File: config.mk
export PLATFORM = ihp-sg13g2
export DESIGN_NAME = shufflenet_mem_ctrl_flat
export DESIGN_NICKNAME = d
export VERILOG_FILES = /design/src/rtl/shufflenet_pkg.sv /design/src/rtl/shufflenet_mem_ctrl_if.sv /design/src/rtl/pingpong_addr_gen.sv /design/src/rtl/shufflenet_mem_ctrl.sv /design/src/flat_wrapper.sv
export SDC_FILE = /design/constraint.sdc
export NUM_CORES = 1
export LEC_CHECK = 0
export ABC_AREA = 1
export BUFFER_PORTS_ARGS = -buffer_cell sg13g2_buf_2
export CAP_MARGIN = 15
export CORE_AREA = 20 20 412 415
export CTS_CLUSTER_DIAMETER = 30
export CTS_CLUSTER_SIZE = 5
export DETAILED_ROUTE_END_ITERATION = 10
export DIE_AREA = 0 0 432 435
export PLACE_DENSITY = 0.42
export SLEW_MARGIN = 20
export SYNTH_ARGS = -nofsm -noshare
export SYNTH_HDL_FRONTEND = slang
export SYNTH_SLANG_ARGS = --single-unit
File: constraint.sdc
create_clock -name CLK -period 3.2 [get_ports CLK]
set_clock_uncertainty 0.15 [all_clocks]
set_input_delay 0.32 -clock CLK [delete_from_list [all_inputs] [get_ports CLK]]
set_output_delay 0.32 -clock CLK [all_outputs]
set_load 0.01 [all_outputs]
File: src/rtl/shufflenet_pkg.sv
// Shared types and constants for the ShuffleNet memory controller:
// FSM states, bus widths, default address widths and ping-pong direction.
package shufflenet_pkg;

  localparam int DATA_W       = 64;
  localparam int WGT_W        = 320;
  localparam int STAGE_W      = 6;
  localparam int ADDR_W_DEF   = 12;
  localparam int W_ADDR_W_DEF = 10;

  typedef enum logic [1:0] {
    ST_LOAD  = 2'd0,
    ST_START = 2'd1,
    ST_RUN   = 2'd2
  } state_t;

  typedef enum logic {
    RAM_A = 1'b0,
    RAM_B = 1'b1
  } ram_sel_t;

  // Even stages read A and write B; odd stages swap the roles.
  localparam ram_sel_t SRC_EVEN = RAM_A;
  localparam ram_sel_t SRC_ODD  = RAM_B;

  function automatic ram_sel_t src_of(input logic parity);
    return parity ? SRC_ODD : SRC_EVEN;
  endfunction

  function automatic ram_sel_t other_ram(input ram_sel_t s);
    return (s == RAM_A) ? RAM_B : RAM_A;
  endfunction

endpackage

File: src/rtl/shufflenet_mem_ctrl_if.sv
// Core-side and MFSC-side signals of the memory controller, bundled as one interface.
// An MFSC word transfers on a cycle with mfsc_valid && mfsc_ready; core requests are
// single-cycle strobes sampled every cycle, with no back-pressure toward the core.
interface shufflenet_mem_ctrl_if;
  import shufflenet_pkg::*;

  logic                mfsc_valid;
  logic [DATA_W-1:0]   mfsc_data;
  logic                mfsc_ready;
  logic                MFSC_Ready;
  logic [STAGE_W-1:0]  Stage;
  logic [STAGE_W-1:0]  next_Stage;
  logic                Input_Require_WP;
  logic                Kernel_Require;
  logic                Write_Require;
  logic                Result_Ready;
  logic [DATA_W-1:0]   out_bus;
  logic [DATA_W-1:0]   inA_bus;
  logic [DATA_W-1:0]   inB_bus;
  logic [WGT_W-1:0]    weight_bus;

  modport master (
    output mfsc_valid, mfsc_data, Stage, next_Stage, Input_Require_WP,
           Kernel_Require, Write_Require, Result_Ready, out_bus,
    input  mfsc_ready, MFSC_Ready, inA_bus, inB_bus, weight_bus
  );

  modport slave (
    input  mfsc_valid, mfsc_data, Stage, next_Stage, Input_Require_WP,
           Kernel_Require, Write_Require, Result_Ready, out_bus,
    output mfsc_ready, MFSC_Ready, inA_bus, inB_bus, weight_bus
  );

endinterface

File: src/rtl/pingpong_addr_gen.sv
// Read/write address counters for the ping-pong feature RAMs: per-stage restart,
// stage-parity direction select and the one-cycle write latch.
module pingpong_addr_gen
  import shufflenet_pkg::*;
#(
  parameter int ADDR_W = ADDR_W_DEF
) (
  input  logic               clk,
  input  logic               rst,
  input  logic               en,
  input  logic               clr,
  input  logic               rd_req,
  input  logic               wr_req,
  input  logic [STAGE_W-1:0] stage,
  input  logic [STAGE_W-1:0] next_stage,
  output ram_sel_t           src,
  output logic [ADDR_W-1:0]  rd_addr,
  output logic               wr_pend,
  output ram_sel_t           wr_dst,
  output logic [ADDR_W-1:0]  wr_addr,
  output logic [ADDR_W-1:0]  rd_cnt,
  output logic [ADDR_W-1:0]  wr_cnt
);

  logic              stage_chg;
  logic [ADDR_W-1:0] eff_wr;

  assign stage_chg = (next_stage != stage);
  assign src       = src_of(next_stage[0]);
  assign rd_addr   = stage_chg ? '0 : rd_cnt;
  assign eff_wr    = stage_chg ? '0 : wr_cnt;

  // The write target is frozen at request time so a write that straddles a
  // stage boundary still lands in the old destination at the old address.
  always_ff @(posedge clk or posedge rst) begin
    if (rst) begin
      rd_cnt  <= '0;
      wr_cnt  <= '0;
      wr_pend <= 1'b0;
      wr_dst  <= RAM_A;
      wr_addr <= '0;
    end else if (clr) begin
      rd_cnt  <= '0;
      wr_cnt  <= '0;
      wr_pend <= 1'b0;
    end else begin
      wr_pend <= wr_req;
      if (en) begin
        rd_cnt <= rd_req ? rd_addr + ADDR_W'(1) : rd_addr;
        wr_cnt <= wr_req ? eff_wr + ADDR_W'(1) : eff_wr;
      end
      if (wr_req) begin
        wr_dst  <= other_ram(src);
        wr_addr <= eff_wr;
      end
    end
  end

endmodule

File: src/rtl/shufflenet_mem_ctrl.sv
// Memory-controller responder for the ShuffleNet core: loads an MFSC frame into
// RAM A, pulses the core start, then serves read/kernel/write requests.
module shufflenet_mem_ctrl
  import shufflenet_pkg::*;
#(
  parameter int ADDR_W      = ADDR_W_DEF,
  parameter int W_ADDR_W    = W_ADDR_W_DEF,
  parameter int FRAME_WORDS = 400
) (
  input  logic                CLK,
  input  logic                RST,
  shufflenet_mem_ctrl_if.slave core,
  output logic [ADDR_W-1:0]   ramA_waddr,
  output logic [ADDR_W-1:0]   ramA_raddr,
  output logic [ADDR_W-1:0]   ramB_waddr,
  output logic [ADDR_W-1:0]   ramB_raddr,
  output logic                ramA_we,
  output logic                ramB_we,
  output logic [DATA_W-1:0]   ramA_wdata,
  output logic [DATA_W-1:0]   ramB_wdata,
  input  logic [DATA_W-1:0]   ramA_rdata,
  input  logic [DATA_W-1:0]   ramB_rdata,
  output logic [W_ADDR_W-1:0] w_addr,
  input  logic [WGT_W-1:0]    w_rdata,
  output state_t              dbg_state,
  output logic [ADDR_W-1:0]   dbg_ld_cnt,
  output logic [ADDR_W-1:0]   dbg_rd_cnt,
  output logic [ADDR_W-1:0]   dbg_wr_cnt,
  output logic [W_ADDR_W-1:0] dbg_w_cnt
);

  localparam logic [ADDR_W-1:0] LAST_LD = ADDR_W'(FRAME_WORDS - 1);

  state_t                state_q, state_d;
  logic [ADDR_W-1:0]     ld_cnt;
  logic [W_ADDR_W-1:0]   w_cnt, w_addr_q;
  logic [ADDR_W-1:0]     raddr_a_q, raddr_b_q;
  logic                  ld_wr, serve, clr;
  logic                  rd_req, wr_req, k_req;
  logic                  rd_vld_q, k_vld_q;
  ram_sel_t              rd_sel_q;
  ram_sel_t              src, wr_dst;
  logic [ADDR_W-1:0]     rd_addr, wr_addr, rd_cnt, wr_cnt;
  logic                  wr_pend, pend_a, pend_b;

  always_comb begin
    state_d         = state_q;
    core.mfsc_ready = 1'b0;
    core.MFSC_Ready = 1'b0;
    ld_wr           = 1'b0;
    unique case (state_q)
      ST_LOAD: begin
        core.mfsc_ready = 1'b1;
        ld_wr           = core.mfsc_valid;
        if (ld_wr && (ld_cnt == LAST_LD)) state_d = ST_START;
      end
      ST_START: begin
        core.MFSC_Ready = 1'b1;
        state_d         = ST_RUN;
      end
      ST_RUN: begin
        if (core.Result_Ready) state_d = ST_LOAD;
      end
      default: state_d = ST_LOAD;
    endcase
  end

  // The completion cycle only clears counters; no request is served alongside it.
  assign serve  = (state_q == ST_RUN) && !core.Result_Ready;
  assign clr    = (state_q == ST_RUN) && core.Result_Ready;
  assign rd_req = serve && core.Input_Require_WP;
  assign wr_req = serve && core.Write_Require;
  assign k_req  = serve && core.Kernel_Require;

  pingpong_addr_gen #(.ADDR_W(ADDR_W)) u_addr_gen (
    .clk        (CLK),
    .rst        (RST),
    .en         (serve),
    .clr        (clr),
    .rd_req     (rd_req),
    .wr_req     (wr_req),
    .stage      (core.Stage),
    .next_stage (core.next_Stage),
    .src        (src),
    .rd_addr    (rd_addr),
    .wr_pend    (wr_pend),
    .wr_dst     (wr_dst),
    .wr_addr    (wr_addr),
    .rd_cnt     (rd_cnt),
    .wr_cnt     (wr_cnt)
  );

  always_ff @(posedge CLK or posedge RST) begin
    if (RST) begin
      state_q   <= ST_LOAD;
      ld_cnt    <= '0;
      w_cnt     <= '0;
      w_addr_q  <= '0;
      raddr_a_q <= '0;
      raddr_b_q <= '0;
      rd_vld_q  <= 1'b0;
      rd_sel_q  <= RAM_A;
      k_vld_q   <= 1'b0;
    end else begin
      state_q  <= state_d;
      rd_vld_q <= rd_req;
      k_vld_q  <= k_req;
      if (rd_req) begin
        rd_sel_q  <= src;
        raddr_b_q <= rd_addr;
        if (src == RAM_A) raddr_a_q <= rd_addr;
      end
      if (k_req) w_addr_q <= w_cnt;
      if (clr) begin
        ld_cnt <= '0;
        w_cnt  <= '0;
      end else begin
        if (ld_wr) ld_cnt <= ld_cnt + ADDR_W'(1);
        if (k_req) w_cnt <= w_cnt + W_ADDR_W'(1);
      end
    end
  end

  // Read addresses go out combinationally in the request cycle so the
  // synchronous RAMs return data exactly one cycle later.
  assign ramA_raddr = (rd_req && (src == RAM_A)) ? rd_addr : raddr_a_q;
  assign ramB_raddr = rd_req ? rd_addr : raddr_b_q;
  assign w_addr     = k_req ? w_cnt : w_addr_q;

  assign core.inA_bus    = !rd_vld_q ? '0 : ((rd_sel_q == RAM_B) ? ramB_rdata : ramA_rdata);
  assign core.inB_bus    = rd_vld_q ? ramB_rdata : '0;
  assign core.weight_bus = k_vld_q ? w_rdata : '0;

  assign pend_a     = wr_pend && (wr_dst == RAM_A);
  assign pend_b     = wr_pend && (wr_dst == RAM_B);
  assign ramA_we    = ld_wr || pend_a;
  assign ramA_waddr = ld_wr ? ld_cnt : wr_addr;
  assign ramA_wdata = ld_wr ? core.mfsc_data : (pend_a ? core.out_bus : '0);
  assign ramB_we    = pend_b;
  assign ramB_waddr = wr_addr;
  assign ramB_wdata = pend_b ? core.out_bus : '0;

  assign dbg_state  = state_q;
  assign dbg_ld_cnt = ld_cnt;
  assign dbg_rd_cnt = rd_cnt;
  assign dbg_wr_cnt = wr_cnt;
  assign dbg_w_cnt  = w_cnt;

endmodule

File: src/flat_wrapper.sv
// flat-port wrapper written by rule: the top's interface ports become plain ports
module shufflenet_mem_ctrl_flat import shufflenet_pkg::*;
#(
  parameter int ADDR_W      = ADDR_W_DEF,
  parameter int W_ADDR_W    = W_ADDR_W_DEF,
  parameter int FRAME_WORDS = 400
)
  (CLK, RST, ramA_waddr, ramA_raddr, ramB_waddr, ramB_raddr, ramA_we, ramB_we, ramA_wdata, ramB_wdata, ramA_rdata, ramB_rdata, w_addr, w_rdata, dbg_state, dbg_ld_cnt, dbg_rd_cnt, dbg_wr_cnt, dbg_w_cnt, core_mfsc_valid, core_mfsc_data, core_Stage, core_next_Stage, core_Input_Require_WP, core_Kernel_Require, core_Write_Require, core_Result_Ready, core_out_bus, core_mfsc_ready, core_MFSC_Ready, core_inA_bus, core_inB_bus, core_weight_bus);
  shufflenet_mem_ctrl_if core_i ();
  input  logic CLK;
  input  logic RST;
  output logic [ADDR_W-1:0] ramA_waddr;
  output logic [ADDR_W-1:0] ramA_raddr;
  output logic [ADDR_W-1:0] ramB_waddr;
  output logic [ADDR_W-1:0] ramB_raddr;
  output logic ramA_we;
  output logic ramB_we;
  output logic [DATA_W-1:0] ramA_wdata;
  output logic [DATA_W-1:0] ramB_wdata;
  input  logic [DATA_W-1:0] ramA_rdata;
  input  logic [DATA_W-1:0] ramB_rdata;
  output logic [W_ADDR_W-1:0] w_addr;
  input  logic [WGT_W-1:0] w_rdata;
  output state_t dbg_state;
  output logic [ADDR_W-1:0] dbg_ld_cnt;
  output logic [ADDR_W-1:0] dbg_rd_cnt;
  output logic [ADDR_W-1:0] dbg_wr_cnt;
  output logic [W_ADDR_W-1:0] dbg_w_cnt;
  input wire logic [$bits(core_i.mfsc_valid)-1:0] core_mfsc_valid;
  input wire logic [$bits(core_i.mfsc_data)-1:0] core_mfsc_data;
  input wire logic [$bits(core_i.Stage)-1:0] core_Stage;
  input wire logic [$bits(core_i.next_Stage)-1:0] core_next_Stage;
  input wire logic [$bits(core_i.Input_Require_WP)-1:0] core_Input_Require_WP;
  input wire logic [$bits(core_i.Kernel_Require)-1:0] core_Kernel_Require;
  input wire logic [$bits(core_i.Write_Require)-1:0] core_Write_Require;
  input wire logic [$bits(core_i.Result_Ready)-1:0] core_Result_Ready;
  input wire logic [$bits(core_i.out_bus)-1:0] core_out_bus;
  output wire logic [$bits(core_i.mfsc_ready)-1:0] core_mfsc_ready;
  output wire logic [$bits(core_i.MFSC_Ready)-1:0] core_MFSC_Ready;
  output wire logic [$bits(core_i.inA_bus)-1:0] core_inA_bus;
  output wire logic [$bits(core_i.inB_bus)-1:0] core_inB_bus;
  output wire logic [$bits(core_i.weight_bus)-1:0] core_weight_bus;
  assign core_i.mfsc_valid = core_mfsc_valid;
  assign core_i.mfsc_data = core_mfsc_data;
  assign core_i.Stage = core_Stage;
  assign core_i.next_Stage = core_next_Stage;
  assign core_i.Input_Require_WP = core_Input_Require_WP;
  assign core_i.Kernel_Require = core_Kernel_Require;
  assign core_i.Write_Require = core_Write_Require;
  assign core_i.Result_Ready = core_Result_Ready;
  assign core_i.out_bus = core_out_bus;
  assign core_mfsc_ready = core_i.mfsc_ready;
  assign core_MFSC_Ready = core_i.MFSC_Ready;
  assign core_inA_bus = core_i.inA_bus;
  assign core_inB_bus = core_i.inB_bus;
  assign core_weight_bus = core_i.weight_bus;
  shufflenet_mem_ctrl #(.ADDR_W(ADDR_W), .W_ADDR_W(W_ADDR_W), .FRAME_WORDS(FRAME_WORDS)) u_core (.CLK(CLK), .RST(RST), .core(core_i), .ramA_waddr(ramA_waddr), .ramA_raddr(ramA_raddr), .ramB_waddr(ramB_waddr), .ramB_raddr(ramB_raddr), .ramA_we(ramA_we), .ramB_we(ramB_we), .ramA_wdata(ramA_wdata), .ramB_wdata(ramB_wdata), .ramA_rdata(ramA_rdata), .ramB_rdata(ramB_rdata), .w_addr(w_addr), .w_rdata(w_rdata), .dbg_state(dbg_state), .dbg_ld_cnt(dbg_ld_cnt), .dbg_rd_cnt(dbg_rd_cnt), .dbg_wr_cnt(dbg_wr_cnt), .dbg_w_cnt(dbg_w_cnt));
endmodule
==> impl_metrics.prom, run 1 <==
# TYPE chip_impl_metric gauge
chip_impl_info{name="outcome",value="finished with violations"} 1
chip_impl_info{name="failed_checks",value="max-fanout violations"} 1
chip_impl_metric{name="final_max_slew_viol_count",unit=""} 0
chip_impl_metric{name="vias",unit=""} 16670
chip_impl_metric{name="die-width",unit="µm"} 432
chip_impl_metric{name="cell_count_after_synthesis",unit=""} 1839
chip_impl_metric{name="final.period_utilization",unit="%"} 74.88
chip_impl_metric{name="post_synth_and_or_nand_nor_area_fraction",unit="%"} 31.50
chip_impl_metric{name="postCtsSetupRepairBufs",unit=""} 0
chip_impl_metric{name="required",unit="ns"} 2.73
chip_impl_metric{name="yosys_warnings",unit=""} 1
chip_impl_metric{name="max_slew_margin",unit="%"} 86.36
chip_impl_info{name="worstHoldPathType",value="register to register"} 1
chip_impl_metric{name="ys_seq_elements",unit=""} 99
chip_impl_metric{name="synthesis.nets",unit=""} 2434
chip_impl_metric{name="worstMarginPinSlew",unit="ns"} 0.3420
chip_impl_metric{name="longest_individual_stage_delay_on_the_worst_path",unit="ns"} 0.21
chip_impl_metric{name="grt_max_degree",unit=""} 17
chip_impl_metric{name="mapped_area",unit="mm²"} 0.01777
chip_impl_metric{name="routed_via_density",unit=""} 5.173
chip_impl_metric{name="port_buffers",unit=""} 1280
chip_impl_metric{name="synth_cell_type_count",unit=""} 28
chip_impl_metric{name="global_route.usage.total",unit="%"} 10.36
chip_impl_metric{name="post_synth_mux_area_share",unit="%"} 0.9187
chip_impl_info{name="timing.critical_path.slowest_stage_cell",value="sg13g2_buf_1"} 1
chip_impl_metric{name="floorplan.die_area",unit="mm²"} 0.1879
chip_impl_metric{name="initial_antenna_violation_count",unit=""} 9
chip_impl_metric{name="drc",unit=""} 0
chip_impl_metric{name="max_fanout_violation_count",unit=""} 1
chip_impl_metric{name="detailedPlacementHpwl",unit="µm"} 147700
chip_impl_metric{name="postRouteAntennaNets",unit=""} 0
chip_impl_metric{name="post_synth_xor_area_fraction",unit="%"} 0.5717
chip_impl_metric{name="final-hold-violation-count",unit=""} 0
chip_impl_metric{name="achievable-frequency",unit="GHz"} 0.4173
chip_impl_metric{name="drive_above_1_share",unit="%"} 41.42
chip_impl_metric{name="drt_first_iter_violations",unit=""} 875
chip_impl_metric{name="timing.final.ws_setup",unit="ns"} 0.8038
chip_impl_metric{name="drt_pass1_iterations",unit=""} 4
chip_impl_info{name="crit_path_cell_trace",value="buf_2, xnor2_1, nand2_1, nor2_1, nand2_1, buf_1, buf_1, nor2_1, inv_1, nor2_1, a21o_1, buf_2"} 1
chip_impl_metric{name="via_count_of_the_first_global_routing_pass",unit=""} 17300
chip_impl_metric{name="initial_utilization",unit="%"} 11.66
chip_impl_metric{name="cts_hold_buf",unit=""} 0
chip_impl_info{name="dominantRegCellSynth",value="sg13g2_dfrbpq_1"} 1
chip_impl_metric{name="placementRows",unit=""} 103
chip_impl_info{name="worst-setup-path-type",value="primary input to output port"} 1
chip_impl_metric{name="seq_power_share",unit="%"} 48.9
chip_impl_metric{name="sw_frac_of_total",unit="%"} 21.07
chip_impl_metric{name="final.setup.tns",unit="ns"} 0
chip_impl_metric{name="critical_path_arrival",unit="ns"} 1.93
chip_impl_metric{name="io_pins",unit=""} 1281
chip_impl_metric{name="num_tap_cells",unit=""} 0
chip_impl_metric{name="avgSynthCellArea",unit="µm²"} 9.665
chip_impl_metric{name="clkLatencyLatePin",unit="ns"} 0.23
chip_impl_metric{name="synthToLayoutAreaGrowth",unit="%"} 73.04
chip_impl_info{name="tritoncts_clock_tree",value="built"} 1
chip_impl_metric{name="timing.max_cap.violations",unit=""} 0
chip_impl_metric{name="routedWlPerCell",unit="µm"} 48.87
chip_impl_metric{name="grt_pass1_wl",unit="µm"} 196000
chip_impl_metric{name="postCtsResizedCells",unit=""} 0
chip_impl_metric{name="worst-path-buf-inv",unit=""} 5
chip_impl_metric{name="nets",unit=""} 3802
chip_impl_metric{name="cts-buffers-inserted",unit=""} 17
chip_impl_metric{name="power.switching",unit="mW"} 0.7364
chip_impl_info{name="critPathCaptureType",value="output port"} 1
chip_impl_metric{name="clock_power_share",unit="%"} 34.0
chip_impl_metric{name="preCtsSetupSlack",unit="ns"} 0.6890
chip_impl_info{name="worstSetupStartpointType",value="primary input"} 1
chip_impl_metric{name="floorplan.die.height",unit="µm"} 435
chip_impl_info{name="synth_comb_area_leader",value="simple AND/OR/NAND/NOR gates"} 1
chip_impl_metric{name="total_leakage_power",unit="nW"} 7664
chip_impl_info{name="clock-root-buffer",value="sg13g2_buf_16"} 1
chip_impl_metric{name="finalWirelength",unit="µm"} 157500
chip_impl_metric{name="numClockSinks",unit=""} 99
chip_impl_metric{name="setup_viol",unit=""} 0
chip_impl_metric{name="pwr_density_cell",unit="mW/mm²"} 113.7
chip_impl_metric{name="core_area",unit="mm²"} 0.1525
chip_impl_metric{name="seq_total_area_yosys",unit="%"} 27.29
chip_impl_metric{name="cell_internal_pwr",unit="mW"} 2.751
chip_impl_metric{name="max-clock-path-buffers",unit=""} 2
chip_impl_metric{name="ir_drop",unit="mV"} 2.629
chip_impl_info{name="worst_path_dominant_cell_family",value="buffers and inverters"} 1
chip_impl_metric{name="grt_overflow",unit=""} 0
chip_impl_metric{name="area_fraction_in_compound_gates_after_synthesis",unit="%"} 16.58
chip_impl_metric{name="critical_path_fanout_max",unit=""} 8
chip_impl_info{name="cell_seen_most_often_among_critical_path_stages",value="sg13g2_nor2_1"} 1
chip_impl_metric{name="period_needed",unit="ns"} 2.396
chip_impl_metric{name="routability_driven_placement_congestion_ratio",unit=""} 0.7387
chip_impl_metric{name="worst_setup_hold_path_clk_slew",unit="ns"} 0.03
chip_impl_metric{name="combinationalPowerShare",unit="%"} 17.1
chip_impl_info{name="rsz0062_at_grt",value="false"} 1
chip_impl_metric{name="cts_max_level",unit=""} 4
-- tightest hold or removal path, cell delays in order (launching register included) --
cell and delay, ns:
sg13g2_dfrbpq_1 0.16, sg13g2_nor2_1 0.06, sg13g2_a21oi_1 0.05
-- cell families after synthesis --
group / count (synthesis)
mux: 9
flops: 99
simple gates: 722
compound gates: 294
buf+inv: 708
xor+xnor: 7
-- cells in the final DEF, fill, tap and decap left out, drive strengths merged, types with 5 or more instances in the layout --
| cell type | n |
|---|---|
| buf | 1480 |
| inv | 607 |
| nand2 | 449 |
| nor2 | 138 |
| o21ai | 119 |
| dfrbpq | 99 |
| a21oi | 98 |
| nor3 | 90 |
| a21o | 75 |
| nand3 | 23 |
| nand4 | 9 |
| mux2 | 9 |
| nor4 | 6 |
| antennanp | 5 |
| xnor2 | 5 |
-- final cells by class --
class                      instances  area, µm²
inverter                         594       3255
timing repair buffer            1463      12970
antenna                            5      27.22
fill                           11620     121700
sequential                        99       4850
multi-input combinational       1032       8811
clock inverter                    13      70.76
clock buffer                      17      771.1
-- metrics by stage --
step | area [µm²] | utilization [%] | power [mW] | std cells | hold slack [ns]
6_report | 30760 | 20.17 | 3.495 | 3223 | 0.1552
5_1_grt | 30760 | 20.17 | 3.615 | 3223 | 0.1743
4_1_cts | 30730 | 20.15 | 3.517 | 3218 | 0.1544
3_5_place_dp | 29890 | 19.60 | 2.323 | 3188 | 0.1430
3_3_place_gp | 29890 | 19.60 | 2.325 | 3188 | 0.1407
2_1_floorplan | 17770 | - | 1.867 | 1839 | 0.1391
-- cell usage after synthesis (2+ instances only) --
cell type	n	area share, %
sg13g2_inv_1	588	18
sg13g2_nand2_1	441	18
sg13g2_nor2_1	128	5.2
sg13g2_o21ai_1	119	6.1
sg13g2_buf_1	109	4.5
sg13g2_dfrbpq_1	99	27
sg13g2_a21oi_1	98	5.0
sg13g2_nor3_1	89	4.5
sg13g2_a21o_1	75	5.4
sg13g2_nand3_1	23	1.2
sg13g2_nor2_2	10	0.61
sg13g2_mux2_1	9	0.92
sg13g2_nand4_1	9	0.55
sg13g2_nand2_2	8	0.49
sg13g2_nor4_1	5	0.31
sg13g2_xnor2_1	5	0.41
sg13g2_buf_4	4	0.33
sg13g2_nand2b_1	4	0.20
sg13g2_inv_2	3	0.12
sg13g2_inv_4	3	0.18
sg13g2_nor2b_1	2	0.10
sg13g2_xor2_1	2	0.16
-- routing by layer --
layer	GRT usage, %	wire length, µm
Metal2	20.39	69160
Metal4	0.2382	2809
Metal5	0.5019	2292
Metal3	20.17	83260
-- flip-flops by register name, summed over array words and instances (netlist names) --
| name | flops |
|---|---|
| u_core.dbg_w_cnt | 10 |
| u_core.u_addr_gen.wr_pend | 1 |
| u_core.raddr_a_q | 12 |
| u_core.rd_sel_q | 1 |
| u_core.k_vld_q | 1 |
| u_core.u_addr_gen.wr_dst | 1 |
| u_core.u_addr_gen.rd_cnt | 12 |
| u_core.u_addr_gen.wr_addr | 12 |
| u_core.dbg_ld_cnt | 12 |
| u_core.u_addr_gen.wr_cnt | 12 |
| u_core.raddr_b_q | 12 |
| u_core.rd_vld_q | 1 |
| u_core.w_addr_q | 10 |
| u_core.dbg_state | 2 |
-- power by group through the flow --
| stage | registers (mW) | logic, mW | clock network, mW |
|---|---|---|---|
| CTS | 1.71 | 0.602 | 1.21 |
| detailed placement | 1.72 | 0.599 | 0 |
| finish | 1.71 | 0.598 | 1.19 |
| global route | 1.72 | 0.645 | 1.25 |
| floorplan | 1.72 | 0.143 | 0 |
| global placement | 1.73 | 0.600 | 0 |
-- worst paths after layout --
kind | startpoint | to | slack (ns) | cells past startpoint
setup / recovery | core_next_Stage[0] | ramB_raddr[9] | 0.80 | 12
hold / removal | u_core.raddr_b_q[4] | u_core.raddr_b_q[4] | 0.16 | 2
setup reg to reg | u_core.dbg_state[1] | u_core.u_addr_gen.wr_cnt[9] | 1.07 | 13
hold reg to reg | u_core.raddr_b_q[4] | u_core.raddr_b_q[4] | 0.16 | 2
max in group asynchronous | RST | u_core.raddr_b_q[0] | 1.79 | 5
min in group asynchronous | RST | u_core.u_addr_gen.wr_addr[6] | 0.38 | 2
Power figures use the tool's default switching activity.
==> inputs of run 2 (changes only) <==
- clock period: 3.2 -> 2.4 ns (I/O delays scaled with it)
==> run 2 against run 1 <==
Net effect: the run still ends with max-fanout violations unresolved; first-iteration DRC count up 16%; combinational power grew 35%; sequential share of layout area is 0.075 points lower; clock power is 35% higher; cell area grew 0.48%; count of clock-buffer cells in the layout unchanged; non-clock buffer count rose by 11; routed wire length rose by 0.12%; flip-flop and latch count unchanged; critical path type is now register to output port; global-route usage barely moved.
==> impl_metrics.prom, run 2 (synthesis gave the netlist of run 1 again) <==
# TYPE chip_impl_metric gauge
chip_impl_info{name="timing.critical_path.slowest_stage_cell",value="sg13g2_dfrbpq_1"} 1
chip_impl_metric{name="num_tap_cells",unit=""} 0
chip_impl_metric{name="sequential_cell_area",unit="mm²"} 0.004850
chip_impl_metric{name="clkLatencyLatePin",unit="ns"} 0.23
chip_impl_metric{name="synthToLayoutAreaGrowth",unit="%"} 73.87
chip_impl_metric{name="global_route.usage.total",unit="%"} 10.39
chip_impl_metric{name="via_count_of_the_first_global_routing_pass",unit=""} 17520
chip_impl_metric{name="routed_via_density",unit=""} 5.182
chip_impl_metric{name="combinationalPowerShare",unit="%"} 17.2
chip_impl_metric{name="sw_frac_of_total",unit="%"} 21.64
chip_impl_metric{name="detailedPlacementHpwl",unit="µm"} 147800
chip_impl_metric{name="detailroute.wirelength.metal3",unit="µm"} 83250
chip_impl_metric{name="placementRows",unit=""} 103
chip_impl_metric{name="vias",unit=""} 16760
chip_impl_metric{name="drive_above_1_share",unit="%"} 41.90
chip_impl_metric{name="initial_antenna_violation_count",unit=""} 9
chip_impl_metric{name="critical_path_arrival",unit="ns"} 1.77
chip_impl_metric{name="die-width",unit="µm"} 432
chip_impl_info{name="failed_checks",value="max-fanout violations"} 1
chip_impl_metric{name="drt_first_iter_violations",unit=""} 1014
chip_impl_info{name="mostFrequentLayoutCell",value="sg13g2_buf_2"} 1
chip_impl_metric{name="period_needed",unit="ns"} 2.162
chip_impl_metric{name="max_slew_margin",unit="%"} 84.87
chip_impl_metric{name="timing.reg2reg.worst_path_depth",unit=""} 13
chip_impl_metric{name="dr_wl_metal4",unit="µm"} 2454
chip_impl_info{name="crit_path_cell_trace",value="nor2_2, nand2_2, inv_4, buf_1, buf_1, buf_2, buf_1, buf_1, nor3_1, a21o_1, buf_2"} 1
chip_impl_metric{name="critical_path_fanout_max",unit=""} 8
chip_impl_metric{name="hold_path_depth",unit=""} 2
chip_impl_metric{name="grt_overflow",unit=""} 0
chip_impl_info{name="cell_seen_most_often_among_critical_path_stages",value="sg13g2_buf_1"} 1
chip_impl_metric{name="required",unit="ns"} 2.01
chip_impl_metric{name="max_fanout_violation_count",unit=""} 1
chip_impl_info{name="worst-setup-path-type",value="register to output port"} 1
chip_impl_metric{name="hold-worst-slack",unit="ns"} 0.09937
chip_impl_metric{name="power.switching",unit="mW"} 1.016
chip_impl_info{name="tritoncts_clock_tree",value="built"} 1
chip_impl_metric{name="cts_max_level",unit=""} 4
chip_impl_metric{name="metal2Wirelength",unit="µm"} 69790
chip_impl_metric{name="layout.filler_cells",unit=""} 11640
chip_impl_metric{name="achievable-frequency",unit="GHz"} 0.4626
chip_impl_metric{name="postCtsSetupRepairBufs",unit=""} 0
chip_impl_metric{name="clock_power_share",unit="%"} 34.3
chip_impl_metric{name="max-clock-path-buffers",unit=""} 2
chip_impl_metric{name="grt_max_degree",unit=""} 17
chip_impl_info{name="critPathCaptureType",value="output port"} 1
chip_impl_metric{name="timing.max_cap.violations",unit=""} 0
chip_impl_metric{name="drc",unit=""} 0
chip_impl_metric{name="drt_pass1_iterations",unit=""} 4
chip_impl_metric{name="cell_internal_pwr",unit="mW"} 3.671
chip_impl_info{name="worstHoldPathType",value="primary input to register"} 1
chip_impl_metric{name="grt_pass1_wl",unit="µm"} 197300
chip_impl_metric{name="floorplan.die.height",unit="µm"} 435
chip_impl_metric{name="nets",unit=""} 3813
chip_impl_info{name="rsz0062_at_grt",value="false"} 1
chip_impl_metric{name="multi_input_comb_area",unit="mm²"} 0.008822
chip_impl_metric{name="longest_individual_stage_delay_on_the_worst_path",unit="ns"} 0.21
chip_impl_metric{name="finalWirelength",unit="µm"} 157700
chip_impl_metric{name="numClockSinks",unit=""} 99
chip_impl_metric{name="pwr_density_cell",unit="mW/mm²"} 151.9
chip_impl_metric{name="final-hold-violation-count",unit=""} 0
chip_impl_metric{name="final_max_slew_viol_count",unit=""} 0
chip_impl_metric{name="initial_utilization",unit="%"} 11.66
chip_impl_info{name="most-common-layout-cells",value="sg13g2_buf_2 (1301), sg13g2_inv_1 (600), sg13g2_nand2_1 (439), sg13g2_buf_1 (169), sg13g2_nor2_1 (127)"} 1
chip_impl_info{name="worstSetupStartpointType",value="register"} 1
chip_impl_metric{name="routability_driven_placement_congestion_ratio",unit=""} 0.7335
chip_impl_metric{name="cts-buffers-inserted",unit=""} 17
chip_impl_metric{name="cts_hold_buf",unit=""} 0
chip_impl_metric{name="total_leakage_power",unit="nW"} 7659
chip_impl_metric{name="port_buffers",unit=""} 1280
chip_impl_metric{name="floorplan.die_area",unit="mm²"} 0.1879
chip_impl_info{name="clock-root-buffer",value="sg13g2_buf_16"} 1
chip_impl_metric{name="final.period_utilization",unit="%"} 90.08
chip_impl_metric{name="seq_power_share",unit="%"} 48.5
chip_impl_metric{name="routedWlPerCell",unit="µm"} 48.76
chip_impl_info{name="outcome",value="finished with violations"} 1
chip_impl_metric{name="final.setup.tns",unit="ns"} 0
chip_impl_metric{name="fin_total_pwr",unit="mW"} 4.694
chip_impl_metric{name="ir_drop",unit="mV"} 5.113
chip_impl_metric{name="core_area",unit="mm²"} 0.1525
chip_impl_metric{name="postRouteAntennaNets",unit=""} 0
chip_impl_metric{name="worstMarginPinSlew",unit="ns"} 0.3795
chip_impl_metric{name="worst_setup_hold_path_clk_slew",unit="ns"} 0.03
chip_impl_metric{name="io_pins",unit=""} 1281
chip_impl_metric{name="setup_viol",unit=""} 0
==> run 2: cell types whose count changed in the layout (fill, tap and decap cells not counted), sizes merged <==
cell | previous run | this run
buf | 1480 | 1491
==> run 2: worst paths after layout <==
check | slack (ns) | startpoint | to
worst min-delay path | 0.1 | core_next_Stage[0] | u_core.u_addr_gen.wr_dst
min in group asynchronous | 0.31 | RST | u_core.u_addr_gen.rd_cnt[3]
worst max register to register | 0.43 | u_core.dbg_state[1] | u_core.u_addr_gen.wr_cnt[9]
worst min register to register | 0.15 | u_core.w_addr_q[0] | u_core.w_addr_q[0]
worst max-delay path | 0.24 | u_core.dbg_state[0] | ramA_wdata[24]
max in group asynchronous | 1.27 | RST | u_core.u_addr_gen.wr_cnt[4]
==> run 2: stage by stage <==
stage | instance area (µm²) | worst slack, ns | std cells | utilization [%]
after floorplan | 17770 | 0.09713 | 1839 | -
after global placement | 30020 | 0.05607 | 3199 | 19.69
after detailed placement | 30020 | 0.06878 | 3199 | 19.69
after CTS | 30860 | 0.07616 | 3229 | 20.24
after global routing | 30900 | 0.04143 | 3234 | 20.26
final | 30900 | 0.2382 | 3234 | 20.26
==> run 2: power groups by stage <==
stage	clock, mW	combinational (mW)	sequential, mW
2_1_floorplan	0	0.191	2.30
3_3_place_gp	0	0.805	2.30
3_5_place_dp	0	0.807	2.30
4_1_cts	1.65	0.810	2.28
5_1_grt	1.71	0.867	2.29
6_report	1.61	0.809	2.28
==> run 2: routing by layer <==
| metal | share of wire [%] | GRT usage [%] | up-vias |
|---|---|---|---|
| Metal3 | 53 | 20.10 | 304 |
| Metal1 | - | - | 8169 |
| Metal2 | 44 | 20.73 | 8243 |
| Metal5 | 1.4 | 0.4894 | - |
| Metal4 | 1.6 | 0.1402 | 42 |
==> run 2: cell type report <==
cell class	count	area share (%)
Inverter	594	10.54
Clock inverter	13	0.2290
Clock buffer	17	2.495
Multi-Input combinational cell	1032	28.55
Timing Repair Buffer	1474	42.41
Antenna cell	5	0.08807
Sequential cell	99	15.69
==> run 2: timing repair <==
item	4_1_cts	5_1_grt
hold endpoints to repair	0	0
setup endpoints to repair	0	11
gates resized for setup	0	5
==> run 2: worst max-delay path, delay by kind of cell, from the launching register on <==
kind / cells / cell delay, ns
buffers and inverters: 7 / 0.93
and+or+nand+nor: 3 / 0.25
DFF: 1 / 0.21
AOI/OAI and AO/OA: 1 / 0.13
==> inputs of run 3 (changes only) <==
- PLACE_DENSITY: 0.42 -> not set
==> run 3 against run 2 <==
Net effect: largest power group unchanged; largest cell class unchanged; critical endpoint is now ramA_wdata[2]; the run still ends with max-fanout violations unresolved; setup slack gained 0.0061 ns; via count increased by 1.9%; clock power fell by 3%; combinational power about the same; flip-flop and latch count is the same.
==> impl_metrics.prom, run 3 (synthesis gave the netlist of run 1 again) <==
# TYPE chip_impl_metric gauge
chip_impl_info{name="outcome",value="finished with violations"} 1
chip_impl_info{name="failed_checks",value="max-fanout violations"} 1
chip_impl_metric{name="postCtsResizedCells",unit=""} 0
chip_impl_metric{name="dp_cells",unit=""} 3206
chip_impl_metric{name="sw_frac_of_total",unit="%"} 20.87
chip_impl_metric{name="worst_setup_hold_path_clk_slew",unit="ns"} 0.03
chip_impl_info{name="topRoutingLayerUsed",value="Metal5"} 1
chip_impl_info{name="worstHoldPathType",value="primary input to register"} 1
chip_impl_info{name="worst-setup-path-type",value="register to output port"} 1
chip_impl_metric{name="synthToLayoutAreaGrowth",unit="%"} 74.04
chip_impl_metric{name="worstMarginPinSlew",unit="ns"} 0.3753
chip_impl_metric{name="instances_no_fill",unit=""} 3241
chip_impl_metric{name="initial_antenna_violation_count",unit=""} 22
chip_impl_metric{name="final-hold-violation-count",unit=""} 0
chip_impl_metric{name="cts-buffers-inserted",unit=""} 17
chip_impl_metric{name="clock_power_share",unit="%"} 33.6
chip_impl_metric{name="final.setup.tns",unit="ns"} 0
chip_impl_metric{name="io_pins",unit=""} 1281
chip_impl_metric{name="routed_via_density",unit=""} 5.270
chip_impl_metric{name="core_area",unit="mm²"} 0.1525
chip_impl_metric{name="grt_max_degree",unit=""} 17
chip_impl_metric{name="cell_internal_pwr",unit="mW"} 3.668
chip_impl_metric{name="combinationalPowerShare",unit="%"} 17.4
chip_impl_metric{name="rrSetupSlack",unit="ns"} 0.44
chip_impl_metric{name="cts_max_level",unit=""} 4
chip_impl_metric{name="via_count_of_the_first_global_routing_pass",unit=""} 17210
chip_impl_metric{name="achievable-frequency",unit="GHz"} 0.4639
chip_impl_info{name="critPathCaptureType",value="output port"} 1
chip_impl_metric{name="nets",unit=""} 3820
chip_impl_metric{name="critical_path_fanout_max",unit=""} 8
chip_impl_metric{name="floorplan.die_area",unit="mm²"} 0.1879
chip_impl_metric{name="routedWlPerCell",unit="µm"} 52.83
chip_impl_info{name="clock-root-buffer",value="sg13g2_buf_16"} 1
chip_impl_info{name="worst_path_dominant_cell_family",value="buffers and inverters"} 1
chip_impl_metric{name="num_tap_cells",unit=""} 0
chip_impl_metric{name="max_fanout_violation_count",unit=""} 1
chip_impl_metric{name="seq_power_share",unit="%"} 49.1
chip_impl_metric{name="max-clock-path-buffers",unit=""} 2
chip_impl_metric{name="drt_pass1_iterations",unit=""} 5
chip_impl_metric{name="drt_first_iter_violations",unit=""} 1150
chip_impl_metric{name="preCtsSetupSlack",unit="ns"} -0.02907
chip_impl_info{name="crit_path_cell_trace",value="nor2_2, nand2_1, inv_4, buf_1, buf_1, buf_1, buf_1, nor3_1, a21o_1, buf_2"} 1
chip_impl_metric{name="initial_utilization",unit="%"} 11.66
chip_impl_metric{name="period_needed",unit="ns"} 2.156
chip_impl_metric{name="detailedPlacementHpwl",unit="µm"} 162400
chip_impl_metric{name="cts_hold_buf",unit=""} 0
chip_impl_metric{name="power.switching",unit="mW"} 0.9697
chip_impl_metric{name="grt_overflow",unit=""} 0
chip_impl_metric{name="metal2Wirelength",unit="µm"} 77930
chip_impl_metric{name="max_slew_margin",unit="%"} 85.03
chip_impl_metric{name="die-width",unit="µm"} 432
chip_impl_metric{name="timing.max_cap.violations",unit=""} 0
chip_impl_info{name="timing.critical_path.slowest_stage_cell",value="sg13g2_dfrbpq_1"} 1
chip_impl_metric{name="placementRows",unit=""} 103
chip_impl_metric{name="final.period_utilization",unit="%"} 89.82
chip_impl_metric{name="longest_individual_stage_delay_on_the_worst_path",unit="ns"} 0.21
chip_impl_info{name="cell_seen_most_often_among_critical_path_stages",value="sg13g2_buf_1"} 1
chip_impl_metric{name="global_route.usage.total",unit="%"} 11.27
chip_impl_metric{name="finalWirelength",unit="µm"} 171200
chip_impl_metric{name="worst-path-buf-inv",unit=""} 6
chip_impl_metric{name="postCtsSetupRepairBufs",unit=""} 0
chip_impl_metric{name="pwr_density_cell",unit="mW/mm²"} 150.2
chip_impl_metric{name="numClockSinks",unit=""} 99
chip_impl_metric{name="final_max_slew_viol_count",unit=""} 0
chip_impl_metric{name="port_buffers",unit=""} 1280
chip_impl_metric{name="total_leakage_power",unit="nW"} 7687
chip_impl_metric{name="required",unit="ns"} 2.01
chip_impl_info{name="mostFrequentLayoutCell",value="sg13g2_buf_2"} 1
chip_impl_metric{name="ir_drop",unit="mV"} 4.118
chip_impl_metric{name="drive_above_1_share",unit="%"} 41.38
chip_impl_metric{name="vias",unit=""} 17080
chip_impl_metric{name="grt_pass1_wl",unit="µm"} 210300
chip_impl_metric{name="detailroute.wirelength.metal3",unit="µm"} 88290
chip_impl_metric{name="timing.final.ws_setup",unit="ns"} 0.2443
chip_impl_metric{name="drc",unit=""} 0
chip_impl_metric{name="dr_wl_metal4",unit="µm"} 4415
chip_impl_info{name="worstSetupStartpointType",value="register"} 1
chip_impl_metric{name="routability_driven_placement_congestion_ratio",unit=""} 0.7256
chip_impl_info{name="most-common-layout-cells",value="sg13g2_buf_2 (1293), sg13g2_inv_1 (601), sg13g2_nand2_1 (441), sg13g2_buf_1 (186), sg13g2_nor2_1 (128)"} 1
chip_impl_metric{name="floorplan.die.height",unit="µm"} 435
chip_impl_metric{name="setup_viol",unit=""} 0
chip_impl_info{name="rsz0062_at_grt",value="false"} 1
chip_impl_metric{name="postRouteAntennaNets",unit=""} 0
chip_impl_metric{name="critical_path_arrival",unit="ns"} 1.77
chip_impl_metric{name="clkLatencyLatePin",unit="ns"} 0.23
chip_impl_info{name="tritoncts_clock_tree",value="built"} 1
-- run 3: layout make-up --
class / count / area [µm²]
antenna: 5 / 27.22
clock buffer: 17 / 771.1
clock inverter: 13 / 70.76
fill: 11470 / 121600
inverter: 594 / 3255
multi-input combinational: 1032 / 8811
sequential: 99 / 4850
timing repair buffer: 1481 / 13150
-- run 3: final timing paths --
| kind | start | endpoint | cells past startpoint |
|---|---|---|---|
| worst max-delay path | u_core.dbg_state[1] | ramA_wdata[2] | 10 |
| worst min-delay path | core_next_Stage[0] | u_core.u_addr_gen.wr_dst | 2 |
| worst max register to register | u_core.dbg_state[1] | u_core.dbg_ld_cnt[11] | 18 |
| worst min register to register | u_core.w_addr_q[2] | u_core.w_addr_q[2] | 2 |
| max in group asynchronous | RST | u_core.raddr_a_q[0] | 5 |
| min in group asynchronous | RST | u_core.u_addr_gen.rd_cnt[10] | 2 |
-- run 3: stage by stage --
stage / total power, mW / cell area, µm² / util, % / hold WS (ns)
4_1_cts: 4.651 / 30910 / 20.27 / 0.1093
2_1_floorplan: 2.490 / 17770 / - / 0.1391
3_3_place_gp: 3.090 / 30060 / 19.71 / 0.1401
6_report: 4.646 / 30930 / 20.28 / 0.1039
3_5_place_dp: 3.099 / 30060 / 19.71 / 0.1435
5_1_grt: 4.777 / 30930 / 20.28 / 0.07830
-- run 3: power groups by stage --
stage	clock network, mW	logic [mW]	registers (mW)
floorplan	0	0.191	2.30
global placement	0	0.797	2.29
detailed placement	0	0.801	2.30
CTS	1.57	0.804	2.28
global route	1.63	0.864	2.29
finish	1.56	0.807	2.28
-- run 3: worst register-to-register path: stages (launching register included) --
cell	delay, ns
sg13g2_dfrbpq_1	0.21
sg13g2_nor2_2	0.08
sg13g2_nand2_1	0.14
sg13g2_inv_4	0.09
sg13g2_nand2_2	0.08
sg13g2_nor2_2	0.08
sg13g2_nand2_1	0.07
sg13g2_inv_2	0.04
sg13g2_nand2_1	0.09
sg13g2_inv_2	0.05
sg13g2_nand2_1	0.08
sg13g2_nor2_2	0.10
sg13g2_nand2_2	0.07
sg13g2_nor2_2	0.09
sg13g2_nand2_1	0.09
sg13g2_nor2_2	0.08
sg13g2_nand2_1	0.09
sg13g2_xnor2_1	0.11
sg13g2_nor2_1	0.05
-- run 3: routing by layer --
metal | GRT usage (%) | vias to the layer above
Metal4 | 0.4118 | 56
Metal5 | 0.03036 | -
Metal2 | 23.53 | 8359
Metal1 | - | 8187
Metal3 | 21.27 | 479
